[src/rtl/paddle_draw_sequencer.sv]
// Per-frame paddle redraw sequencer: erases the old and draws the new left/right paddles as
// vertical-line jobs for the line drawer. Optional macro PADDLE_SKIP_UNCHANGED_EN skips unmoved paddles.
module paddle_draw_sequencer #(
  parameter int unsigned PADDLE_H = 32,
  parameter int unsigned PADDLE_W = 2,
  parameter int unsigned LEFT_X   = 10,
  parameter int unsigned RIGHT_X  = 308,
  parameter int unsigned SCREEN_H = 240
) (
  input  logic       clk,
  input  logic       reset,
  input  logic       frame_tick,
  input  logic [7:0] left_y_req,
  input  logic [7:0] right_y_req,
  output logic       ln_start,
  input  logic       ln_done,
  output logic [8:0] ln_x,
  output logic [7:0] ln_y,
  output logic [7:0] ln_height,
  output logic       color,
  output logic       busy,
  output logic       frame_done,
  output logic       overrun
);

  localparam logic [7:0] Y_MAX    = 8'(SCREEN_H - PADDLE_H);
  localparam logic [8:0] LEFT_XB  = 9'(LEFT_X);
  localparam logic [8:0] RIGHT_XB = 9'(RIGHT_X);
  localparam logic [2:0] COL_LAST = 3'(PADDLE_W - 1);
  localparam logic [2:0] NO_JOB   = 3'd4;

  typedef enum logic [2:0] {IDLE, LATCH, ISSUE, RELEASE, NEXT, DONE} state_t;

  state_t     state_r;
  logic [7:0] old_left_r, old_right_r, new_left_r, new_right_r;
  logic       old_valid_r, skip_left_r, skip_right_r;
  logic [2:0] job_r, col_r;
  logic       ln_start_r, color_r, busy_r, frame_done_r, overrun_r;
  logic [8:0] ln_x_r;
  logic [7:0] ln_y_r;

  logic [7:0] clamp_left_s, clamp_right_s, cur_left_s, cur_right_s;
  logic       same_left_s, same_right_s;
  logic [2:0] latch_first_s, next_first_s, tgt_job_s, tgt_col_s;
  logic [8:0] tgt_x_s;
  logic [7:0] tgt_y_s;

  function automatic logic [7:0] clamp_y(input logic [7:0] y);
    if (y > Y_MAX) begin
      return Y_MAX;
    end else begin
      return y;
    end
  endfunction

  // Even jobs are erases; jobs 0/1 belong to the left paddle, 2/3 to the right.
  function automatic logic job_ok(input logic [2:0] j, input logic ov, input logic sl,
                                  input logic sr);
    logic ok;
    ok = 1'b1;
    if (!j[0] && !ov) ok = 1'b0;
    if ((j < 3'd2) && sl) ok = 1'b0;
    if ((j >= 3'd2) && sr) ok = 1'b0;
    return ok;
  endfunction

  function automatic logic [2:0] first_job(input logic [2:0] from, input logic ov,
                                           input logic sl, input logic sr);
    logic [2:0] res;
    res = NO_JOB;
    for (int k = 3; k >= 0; k--) begin
      if ((3'(k) >= from) && job_ok(3'(k), ov, sl, sr)) res = 3'(k);
    end
    return res;
  endfunction

  // Next-job selection and the drawer operands that job/column implies.
  always_comb begin
    clamp_left_s  = clamp_y(left_y_req);
    clamp_right_s = clamp_y(right_y_req);
`ifdef PADDLE_SKIP_UNCHANGED_EN
    same_left_s   = old_valid_r && (clamp_left_s == old_left_r);
    same_right_s  = old_valid_r && (clamp_right_s == old_right_r);
`else
    same_left_s   = 1'b0;
    same_right_s  = 1'b0;
`endif
    latch_first_s = first_job(3'd0, old_valid_r, same_left_s, same_right_s);
    next_first_s  = first_job(job_r + 3'd1, old_valid_r, skip_left_r, skip_right_r);
    if (state_r == LATCH) begin
      tgt_job_s   = latch_first_s;
      tgt_col_s   = 3'd0;
      cur_left_s  = clamp_left_s;
      cur_right_s = clamp_right_s;
    end else if (col_r < COL_LAST) begin
      tgt_job_s   = job_r;
      tgt_col_s   = col_r + 3'd1;
      cur_left_s  = new_left_r;
      cur_right_s = new_right_r;
    end else begin
      tgt_job_s   = next_first_s;
      tgt_col_s   = 3'd0;
      cur_left_s  = new_left_r;
      cur_right_s = new_right_r;
    end
    if (tgt_job_s < 3'd2) begin
      tgt_x_s = LEFT_XB + {6'd0, tgt_col_s};
    end else begin
      tgt_x_s = RIGHT_XB + {6'd0, tgt_col_s};
    end
    case (tgt_job_s)
      3'd0:    tgt_y_s = old_left_r;
      3'd1:    tgt_y_s = cur_left_s;
      3'd2:    tgt_y_s = old_right_r;
      default: tgt_y_s = cur_right_s;
    endcase
  end

  // Sequencer FSM with registered drawer and status outputs.
  always_ff @(posedge clk) begin
    if (reset) begin
      state_r      <= IDLE;
      old_left_r   <= 8'd0;
      old_right_r  <= 8'd0;
      new_left_r   <= 8'd0;
      new_right_r  <= 8'd0;
      old_valid_r  <= 1'b0;
      skip_left_r  <= 1'b0;
      skip_right_r <= 1'b0;
      job_r        <= 3'd0;
      col_r        <= 3'd0;
      ln_start_r   <= 1'b0;
      ln_x_r       <= 9'd0;
      ln_y_r       <= 8'd0;
      color_r      <= 1'b0;
      busy_r       <= 1'b0;
      frame_done_r <= 1'b0;
      overrun_r    <= 1'b0;
    end else begin
      frame_done_r <= 1'b0;
      overrun_r    <= frame_tick && (state_r != IDLE);
      case (state_r)
        IDLE: begin
          if (frame_tick) begin
            state_r <= LATCH;
            busy_r  <= 1'b1;
          end
        end
        LATCH: begin
          new_left_r   <= clamp_left_s;
          new_right_r  <= clamp_right_s;
          skip_left_r  <= same_left_s;
          skip_right_r <= same_right_s;
          col_r        <= 3'd0;
          if (tgt_job_s == NO_JOB) begin
            state_r <= DONE;
          end else begin
            job_r      <= tgt_job_s;
            ln_x_r     <= tgt_x_s;
            ln_y_r     <= tgt_y_s;
            color_r    <= tgt_job_s[0];
            ln_start_r <= 1'b1;
            state_r    <= ISSUE;
          end
        end
        ISSUE: begin
          if (ln_done) begin
            ln_start_r <= 1'b0;
            state_r    <= RELEASE;
          end
        end
        RELEASE: state_r <= NEXT;
        NEXT: begin
          if (tgt_job_s == NO_JOB) begin
            col_r   <= 3'd0;
            state_r <= DONE;
          end else begin
            job_r      <= tgt_job_s;
            col_r      <= tgt_col_s;
            ln_x_r     <= tgt_x_s;
            ln_y_r     <= tgt_y_s;
            color_r    <= tgt_job_s[0];
            ln_start_r <= 1'b1;
            state_r    <= ISSUE;
          end
        end
        DONE: begin
          old_left_r   <= new_left_r;
          old_right_r  <= new_right_r;
          old_valid_r  <= 1'b1;
          frame_done_r <= 1'b1;
          busy_r       <= 1'b0;
          state_r      <= IDLE;
        end
        default: begin
          ln_start_r <= 1'b0;
          busy_r     <= 1'b0;
          state_r    <= IDLE;
        end
      endcase
    end
  end

  assign ln_start   = ln_start_r;
  assign ln_x       = ln_x_r;
  assign ln_y       = ln_y_r;
  assign ln_height  = 8'(PADDLE_H);
  assign color      = color_r;
  assign busy       = busy_r;
  assign frame_done = frame_done_r;
  assign overrun    = overrun_r;

endmodule

[config.mk]
export PLATFORM = ihp-sg13g2
export DESIGN_NAME = paddle_draw_sequencer
export DESIGN_NICKNAME = d
export VERILOG_FILES = /design/src/rtl/paddle_draw_sequencer.sv
export SDC_FILE = /design/constraint.sdc
export NUM_CORES = 1
export LEC_CHECK = 0
export BUFFER_PORTS_ARGS = -buffer_cell sg13g2_buf_4
export CORE_MARGIN = 17
export CORE_UTILIZATION = 55
export DETAILED_ROUTE_END_ITERATION = 10
export GPL_ROUTABILITY_DRIVEN = 1
export PLACE_DENSITY = 0.79
export SLEW_MARGIN = 40
export SYNTH_ARGS = -nofsm -noshare
export SYNTH_HDL_FRONTEND = slang
export SYNTH_SLANG_ARGS = --single-unit
[constraint.sdc]
create_clock -name clk -period 2.3 [get_ports clk]
set_clock_uncertainty 0.05 [all_clocks]
set_input_delay 0.46 -clock clk [delete_from_list [all_inputs] [get_ports clk]]
set_output_delay 0.46 -clock clk [all_outputs]
set_load 0.03 [all_outputs]
==> key figures, run 1 <==
Status
  – Status: finished, final reports clean

CTS
  – Clock Tree Buf Depth: 2
  – CTS Buf Count: 9
  – Clock sinks: 55
  – Post-CTS Hold Fix Bufs: 0
  – Clock transition at path regs: 0.05 ns
  – Clock root buffer: buf_4
  – Clock tree from TritonCTS: built
  – Cts repair resizes: 0
  – Htree depth: 3
  – Post-CTS setup buffers: 0
  – Worst-Skew Late Latency: 0.23 ns

Floorplan
  – Starting Density: 58.6%
  – Core ar.: 9390 um^2
  – Die Area: 18,000 um^2
  – Die Ht: 134 um
  – I/O Pins: 50
  – Die W: 134 um
  – # Taps: 0
  – Row count: 25

Route
  – Wl on Metal2: 5.46 mm
  – DRT iter0 DRCs: 162
  – Metal4 WL: 317 um
  – Metal3 WL: 4.47 mm
  – Routed wire length per instance: 22.5 um
  – Via Count: 2,657
  – Total routed wirelength: 10.3 mm
  – Drt first pass iters: 4
  – DR vias/cell: 5.78
  – DRC errors left: 0
  – DRT antenna net count: 0

Logic synthesis
  – Mapped Avg Cell Area: 15.2 um^2
  – Synth Instances: 361
  – Yosys warning total: 1
  – Main synth FF type: dfrbpq_1
  – Yosys reg bits: 55
  – Post-synthesis sequential area ratio: 49.0%
  – Synth cell types: 31
  – Synthesized cell area: 5500 um^2

Finish
  – Ratio of cells with drive above 1 in the final layout: 12.2%
  – Area grow syn2layout: 18.0%
  – Nets: 481
  – Layout Cells excl Fill: 460
  – # diodes: 0
  – Final core occ: 69.2%

Critical path
  – Crit Path Max Fanout: 8
  – WP data required: 2.34 ns
  – Startpoint type of the worst setup path: register
  – CP dominant cell by count: a221oi_1
  – Cells along the critical path: buf_1 > inv_1 > a221oi_1 > a221oi_1 > or2_1 > a221oi_1
  – Crit end category: register
  – R2R depth: 6
  – Crit-path max cell delay: 0.46 ns
  – CP max stage cell: a221oi_1
  – Reg-to-Reg Start: job_r[2]$_SDFFE_PP0P_
  – Kind of critical path: register to register
  – Crit path arrival time: 1.70 ns
  – Reg2reg end: ln_y[2]$_SDFFE_PP0P_
  – R2r setup slk: 0.63 ns

Timing
  – Worst hold margin: 0.251 ns
  – Tmin final: 1.67 ns
  – RSZ-0062 raised after global routing: no
  – Fin. max-slew vios: 0
  – Final period util: 72.5%
  – Endpoints failing setup: 0
  – Setup TNS: 0 ns
  – Worst-margin pin slew: 0.511 ns
  – Fmax: 600 MHz
  – Final Hold Fails: 0
  – Max-fanout violation count: 0
  – Relative slew margins: 79.6%

Global route
  – Global-route wire length before repair: 17.2 mm
  – GRT overflow: 0
  – Total GRT Usage: 8.44%
  – Largest net degree at the start of global routing: 9
  – Antenna violations before repair: 0
  – Vias in the first global route: 2,680

Place
  – HPWL after detailed placement: 8.14 mm
  – IO buf count: 39
  – Gpl congestion: 0.489
  – Placed insts: 450

Hold path
  – Hold path depth: 2
  – Min-Delay Path Class: register to register
  – Hold EP: old_left_r[2]$_SDFFE_PP0P_
  – Hold wc startpoint: new_left_r[2]$_SDFF_PP0_

Pwr
  – Leak Pwr: 206 nW
  – Peak VDD IR: 6.14 mV
  – Pwr per Cell Area: 464 nW/um^2
  – Pwr Total: 3.02 mW

Job
  – Max Cap Viol: 0
-- routing by layer --
| layer | GRT usage, % | share of wire, % | vias to the layer above |
|---|---|---|---|
| Metal1 | - | - | 1412 |
| Metal5 | 0 | 1.0 | - |
| Metal4 | 0 | 3.1 | 5 |
| Metal2 | 21.7 | 53 | 1177 |
| Metal3 | 13.0 | 43 | 63 |
-- power by group --
group,switching [mW],internal (mW),total [mW]
sequential,0.0943,1.57,1.66
clock,0.197,0.146,0.343
combinational,0.621,0.392,1.01
total,0.912,2.10,3.02
-- synthesized netlist by cell type, types with 4 or more instances --
cell type | n | share of area [%]
a21oi_1 | 35 | 5.8
a221oi_1 | 28 | 7.4
a22oi_1 | 5 | 0.99
and2_1 | 5 | 0.82
buf_1 | 28 | 3.7
buf_2 | 8 | 1.3
buf_4 | 6 | 1.6
dfrbpq_1 | 55 | 49
inv_1 | 19 | 1.9
nand2_1 | 63 | 8.3
nand2b_1 | 4 | 0.66
nand3_1 | 14 | 2.3
nand4_1 | 5 | 0.99
nor2_1 | 19 | 2.5
nor2b_1 | 12 | 2.0
nor3_1 | 5 | 0.82
o21ai_1 | 19 | 3.1
or2_1 | 9 | 1.5
-- worst max-delay path, delay by kind of cell, from the launching register on --
family	cells	cell delay, ns
buffers and inverters	2	0.29
AO/OA/AOI/OAI	3	0.81
AND/OR/NAND/NOR	1	0.15
flip-flops	1	0.23
-- state kept, by name (all words and copies together) (netlist names) --
register and cells:
old_right_r 8, busy 1, overrun 1, col_r 1, state_r 3, new_right_r 8
old_left_r 8, ln_y 8, old_valid_r 1, new_left_r 8, ln_x 3, job_r 3
ln_start 1, frame_done 1
-- per-stage QoR --
stage | area [um^2] | setup slack [ns]
floorplan | 5960 | 1.07
global placement | 6360 | 0.756
detailed placement | 6360 | 0.707
CTS | 6490 | 0.658
global route | 6490 | 0.471
finish | 6490 | 0.633
-- final cells by class --
class                   instances  area (um^2)
clock buffers                   9          131
clock inverters                 1         5.44
fillers                       489         2900
inverters                      19          103
multi-input cells             242         2300
flip-flops and latches         55         2690
tie cells                      65          472
repair buffers                 69          786
-- cells in the final DEF (no fill, tap or decap) --
master    instances
nand2_1          63
tiehi            56
dfrbpq_1         55
buf_4            48
a21oi_1          35
buf_1            29
a221oi_1         28
inv_1            20
o21ai_1          19
nor2_1           19
nand3_1          14
nor2b_1          12
or2_1             9
tielo             9
and2_1            5
nand4_1           5
nor3_1            5
a22oi_1           5
nand2b_1          4
a21oi_2           3
and3_1            3
a21o_1            3
nand2_2           2
or3_1             2
mux2_1            2
nand2b_2          1
a21o_2            1
nor4_1            1
xor2_1            1
buf_2             1
-- logic make-up after synthesis --
logic type	count (synthesis)	synth area share, %
AND/OR/NAND/NOR	145	21.9
AO/OA/AOI/OAI	94	19.0
buffers and inverters	62	8.91
flip-flops	55	49.0
multiplexers	2	0.660
other	2	0.264
XOR/XNOR	1	0.264
-- worst max-delay path by stage --
stage / start / to / depth (start not counted)
5_1_grt: job_r[2]$_SDFFE_PP0P_ / ln_y[1]$_SDFFE_PP0P_ / 6
3_5_place_dp: job_r[2]$_SDFFE_PP0P_ / ln_y[1]$_SDFFE_PP0P_ / 6
4_1_cts: job_r[2]$_SDFFE_PP0P_ / ln_y[1]$_SDFFE_PP0P_ / 6
2_1_floorplan: job_r[0]$_SDFFE_PP0P_ / job_r[0]$_SDFFE_PP0P_ / 7
6_report: job_r[2]$_SDFFE_PP0P_ / ln_y[2]$_SDFFE_PP0P_ / 6
3_3_place_gp: job_r[0]$_SDFFE_PP0P_ / ln_y[2]$_SDFFE_PP0P_ / 6
Power figures use the tool's default switching activity.
==> run 2, diff against run 1 <==
--- a/config.mk
+++ b/config.mk
@@ -7,10 +7,10 @@
 export LEC_CHECK = 0
 export BUFFER_PORTS_ARGS = -buffer_cell sg13g2_buf_4
 export CORE_MARGIN = 17
-export CORE_UTILIZATION = 55
+export CORE_UTILIZATION = 51
 export DETAILED_ROUTE_END_ITERATION = 10
 export GPL_ROUTABILITY_DRIVEN = 1
-export PLACE_DENSITY = 0.79
+export PLACE_DENSITY = 0.77
 export SLEW_MARGIN = 40
 export SYNTH_ARGS = -nofsm -noshare
 export SYNTH_HDL_FRONTEND = slang
==> constraint.sdc (replaced) <==
create_clock -name clk -period 1.38 [get_ports clk]
set_clock_uncertainty 0.05 [all_clocks]
set_input_delay 0.276 -clock clk [delete_from_list [all_inputs] [get_ports clk]]
set_output_delay 0.276 -clock clk [all_outputs]
set_load 0.03 [all_outputs]
==> key figures, run 2 (synthesis gave the netlist of run 1 again) <==
Critical path
  – CP dominant cell by count: a221oi_1
  – R2r setup slk: 0.10 ns
  – Startpoint type of the worst setup path: register
  – Crit path buf inv count: 0
  – Crit end category: register
  – Cells along the critical path: and2_2 > nand3_1 > a21oi_2 > a221oi_1 > or2_1 > a221oi_1
  – Crit Path Max Fanout: 7
  – R2R depth: 6
  – Crit path arrival time: 1.32 ns
  – Delay-heaviest family, CP: simple AND/OR/NAND/NOR gates
  – Reg-to-Reg Start: job_r[0]$_SDFFE_PP0P_
  – Crit-path max cell delay: 0.23 ns
  – WP data required: 1.43 ns
  – Kind of critical path: register to register
  – CP max stage cell: dfrbpq_2
  – Reg2reg end: ln_y[2]$_SDFFE_PP0P_

Global route
  – Routing usage on Metal4: 0.341%
  – Global route hottest layer: Metal2
  – Antenna violations before repair: 0
  – Vias in the first global route: 2,701
  – Largest net degree at the start of global routing: 9
  – Grt Metal3 use: 11.4%
  – Total GRT Usage: 7.72%
  – GRT overflow: 0
  – Global-route wire length before repair: 16.9 mm
  – Metal2 Track Usage GR: 20.4%

Floorplan
  – Core ar.: 10,100 um^2
  – Starting Density: 54.2%
  – Row count: 26
  – Die Ht: 138 um
  – Die Area: 19,000 um^2
  – Die W: 138 um
  – # Taps: 0
  – I/O Pins: 50

Route
  – DRT antenna net count: 0
  – Drt first pass iters: 4
  – Routed wire length per instance: 21.9 um
  – DRC errors left: 0
  – Total routed wirelength: 10.5 mm
  – DR vias/cell: 5.82
  – DRT iter0 DRCs: 256
  – Via Count: 2,801

CTS
  – Clock tree from TritonCTS: built
  – Clock transition at path regs: 0.05 ns
  – Worst-Skew Late Latency: 0.23 ns
  – CTS Buf Count: 9
  – Htree depth: 3
  – Clock Tree Buf Depth: 2
  – Clock root buffer: buf_4
  – Clock sinks: 55

Pwr
  – Gate power share: 35.4%
  – Switching share of power: 30.1%
  – Clk network pwr share: 11.1%
  – Pwr Total: 5.20 mW
  – Sequential Power Share: 53.4%
  – Cell-internal power: 3.63 mW
  – Switch Pwr: 1.57 mW
  – Pwr per Cell Area: 772 nW/um^2
  – Peak VDD IR: 9.64 mV
  – Leak Pwr: 244 nW

Finish
  – Ratio of cells with drive above 1 in the final layout: 16.2%
  – Nets: 502
  – # diodes: 0
  – Most frequent cells in the layout: nand2_1 (63), tiehi (56), buf_4 (51)
  – Area grow syn2layout: 22.4%
  – Design Area, Final: 6730 um^2
  – Most common cell after layout, fill and taps aside: nand2_1
  – Final core occ: 66.4%
  – Layout Cells excl Fill: 481

Place
  – Placed insts: 462
  – HPWL after detailed placement: 8.40 mm
  – DP Worst Slack: 0.0243 ns
  – Gpl congestion: 0.501
  – Cell Area, Placed: 6480 um^2
  – IO buf count: 39

Timing
  – Endpoints failing setup: 0
  – Final Hold Fails: 0
  – Relative slew margins: 91.7%
  – Worst hold margin: 0.158 ns
  – Tmin final: 1.28 ns
  – Worst setup margin: 0.102 ns
  – Worst-margin pin slew: 0.208 ns
  – Fin. max-slew vios: 0
  – Final period util: 92.6%
  – Fmax: 783 MHz
  – Setup TNS: 0 ns
  – Max-fanout violation count: 0

Hold path
  – Hold EP: ln_start$_SDFFE_PP0P_
  – Hold wc startpoint: reset
  – Hold path depth: 2
  – Min-Delay Path Class: primary input to register

Job
  – Max Cap Viol: 0

Status
  – Status: finished, final reports clean
[run 2: changes by cell type in the layout (fill, tap and decap cells not counted), moves of 2 or more]
cell      before  now
buf_4         48   51
dfrbpq_2       0    5
buf_8          0    2
and2_2         0    2
buf_2          1    9
and2_1         5    3
dfrbpq_1      55   50
buf_1         29   37
[run 2: worst max-delay path by stage]
stage / from / to / slack [ns] / cells past startpoint
finish: job_r[0]$_SDFFE_PP0P_ / ln_y[2]$_SDFFE_PP0P_ / 0.10 / 6
global placement: job_r[0]$_SDFFE_PP0P_ / ln_y[0]$_SDFFE_PP0P_ / 0.04 / 7
global route: job_r[2]$_SDFFE_PP0P_ / ln_y[3]$_SDFFE_PP0P_ / -0.002 / 7
detailed placement: state_r[0]$_SDFFE_PP0P_ / ln_y[2]$_SDFFE_PP0P_ / 0.02 / 7
floorplan: job_r[0]$_SDFFE_PP0P_ / job_r[0]$_SDFFE_PP0P_ / 0.15 / 7
CTS: state_r[0]$_SDFFE_PP0P_ / ln_y[2]$_SDFFE_PP0P_ / 0.0008 / 7
[run 2: layer usage]
metal / vias to the layer above / wire, um
Metal4: 0 / 599
Metal2: 1242 / 5490
Metal1: 1453 / -
Metal3: 106 / 4460
Metal5: - / 0
[run 2: power by group through the flow]
stage,sequential [mW],combinational (mW),clock [mW]
final,2.78,1.84,0.578
after global routing,2.80,2.02,0.656
after CTS,2.77,1.77,0.598
after detailed placement,2.80,1.77,0
after global placement,2.80,1.73,0
after floorplan,2.91,1.05,0
[run 2: repair_timing]
item                       CTS  global route
hold buffers                 0             0
setup endpoints to repair    0            32
gates resized for setup      0            20
setup buffers                0             9
[run 2: final cells by class]
cell class	instances	area, um^2
repair buffers	90	1010
flip-flops and latches	55	2700
clock buffers	9	131
clock inverters	1	5.44
fillers	521	3410
inverters	19	103
tie cells	65	472
multi-input cells	242	2310
==> run 3, diff against run 2 <==
--- a/config.mk
+++ b/config.mk
@@ -7,10 +7,9 @@
 export LEC_CHECK = 0
 export BUFFER_PORTS_ARGS = -buffer_cell sg13g2_buf_4
 export CORE_MARGIN = 17
-export CORE_UTILIZATION = 51
+export CORE_UTILIZATION = 30
 export DETAILED_ROUTE_END_ITERATION = 10
 export GPL_ROUTABILITY_DRIVEN = 1
-export PLACE_DENSITY = 0.77
 export SLEW_MARGIN = 40
 export SYNTH_ARGS = -nofsm -noshare
 export SYNTH_HDL_FRONTEND = slang
==> key figures, run 3 (synthesis gave the netlist of run 1 again) <==
Critical path
  – Startpoint type of the worst setup path: register
  – Worst setup endpoint: ln_y[4]$_SDFFE_PP0P_
  – Reg2reg end: ln_y[4]$_SDFFE_PP0P_
  – WP data required: 1.44 ns
  – R2r setup slk: 0.1 ns
  – R2R depth: 8
  – Crit end category: register
  – Setup crit start: state_r[2]$_SDFFE_PP0P_
  – Reg-to-Reg Start: state_r[2]$_SDFFE_PP0P_
  – Kind of critical path: register to register
  – Crit path arrival time: 1.34 ns
  – CP max stage cell: dfrbpq_1
  – Cells along the critical path: nand2b_2 > or2_1 > buf_4 > nand3_1 > nand4_1 > buf_4 > a221oi_1 > a221oi_1
  – Crit-path max cell delay: 0.19 ns
  – Crit Path Max Fanout: 8

Global route
  – Vias in the first global route: 2,795
  – GRT overflow: 0
  – Antenna violations before repair: 0
  – Largest net degree at the start of global routing: 9
  – Global-route wire length before repair: 17.2 mm
  – Total GRT Usage: 5.16%

Route
  – DR vias/cell: 5.49
  – Drt first pass iters: 4
  – Via Count: 2,630
  – Total routed wirelength: 10.5 mm
  – DRC errors left: 0
  – DRT antenna net count: 0
  – DRT iter0 DRCs: 79
  – Routed wire length per instance: 21.9 um

CTS
  – Clock Tree Buf Depth: 2
  – Clock sinks: 55
  – Worst-Skew Late Latency: 0.23 ns
  – Clock tree from TritonCTS: built
  – Clock root buffer: buf_4
  – Post-CTS Hold Fix Bufs: 0
  – CTS Buf Count: 9
  – Htree depth: 3
  – Clock transition at path regs: 0.05 ns

Floorplan
  – Row count: 35
  – Die Ht: 169 um
  – I/O Pins: 50
  – Starting Density: 30.8%
  – # Taps: 0
  – Die W: 169 um
  – Die Area: 28,700 um^2
  – Core ar.: 17,800 um^2

Finish
  – Most common cell after layout, fill and taps aside: nand2_1
  – Most frequent cells in the layout: nand2_1 (63), tiehi (56), buf_4 (53)
  – # diodes: 0
  – Layout Cells excl Fill: 479
  – Nets: 500
  – Final core occ: 37.6%
  – Area grow syn2layout: 22.0%
  – Ratio of cells with drive above 1 in the final layout: 15.9%
  – Filler cell count: 1,173

Place
  – Placed insts: 464
  – HPWL after detailed placement: 8.39 mm
  – IO buf count: 39
  – Gpl congestion: 0.475

Timing
  – Fin. max-slew vios: 0
  – Setup TNS: 0 ns
  – Endpoints failing setup: 0
  – Tmin final: 1.28 ns
  – RSZ-0062 raised after global routing: yes
  – Fmax: 780 MHz
  – Worst-margin pin slew: 0.219 ns
  – Final Hold Fails: 0
  – Relative slew margins: 91.3%
  – Max-fanout violation count: 0
  – Final period util: 92.9%

Pwr
  – Leak Pwr: 717 nW
  – Pwr per Cell Area: 773 nW/um^2
  – Peak VDD IR: 8.71 mV
  – Pwr Total: 5.19 mW

Status
  – Status: finished, final reports clean

Job
  – Max Cap Viol: 0

Hold path
  – Min-Delay Path Class: primary input to register
  – Hold wc startpoint: reset
-- run 3: worst min-delay path by stage --
stage	to	slack [ns]	cells past startpoint
final	state_r[1]$_SDFFE_PP0P_	0.16	2
after global routing	state_r[1]$_SDFFE_PP0P_	0.14	2
after CTS	state_r[1]$_SDFFE_PP0P_	0.15	2
after detailed placement	old_right_r[1]$_SDFFE_PP0P_	0.24	2
after global placement	old_left_r[4]$_SDFFE_PP0P_	0.24	2
after floorplan	old_left_r[5]$_SDFFE_PP0P_	0.22	2
-- run 3: where the power goes --
part           internal, mW  total, mW  switching (mW)
registers              2.61       2.76           0.151
logic                 0.782       1.85            1.07
clock network         0.243      0.578           0.334
total                  3.64       5.19            1.55
-- run 3: layer usage --
metal   share of wire [%]  wire [um]  GRT usage [%]  vias up
Metal4                1.6        165              0        0
Metal1                  -          -              -     1452
Metal3                 45       4730           8.22       33
Metal5                  0          0              0        -
Metal2                 53       5610           13.0     1145
-- run 3: stage by stage --
stage | worst slack, ns | hold slack, ns | instance area [um^2]
finish | 0.0983 | 0.156 | 6710
global route | -0.00749 | 0.136 | 6710
CTS | 0.00588 | 0.145 | 6650
detailed placement | -0.0492 | 0.241 | 6480
global placement | -0.00628 | 0.237 | 6480
floorplan | 0.148 | 0.223 | 5960
-- run 3: cell type report --
type / count / area [um^2] / share of cell area, %
inverter: 19 / 103 / 1.54
clock inverter: 1 / 5.44 / 0.0811
tie: 65 / 472 / 7.03
multi-input combinational: 242 / 2310 / 34.4
sequential: 55 / 2700 / 40.2
clock buffer: 9 / 131 / 1.95
timing repair buffer: 88 / 992 / 14.8
-- run 3: worst max-delay path: cells and delay by family, from the launching register on --
kind,cells,cell delay (ns)
buffers and inverters,2,0.21
flip-flops,1,0.19
AND/OR/NAND/NOR,4,0.46
AO/OA/AOI/OAI,2,0.26
-- run 3: timing repair --
action / in CTS / in global routing
setup buffers: 2 / 3
setup endpoints to repair: 8 / 14
pin swaps: 1 / 5
gates resized for setup: 0 / 13
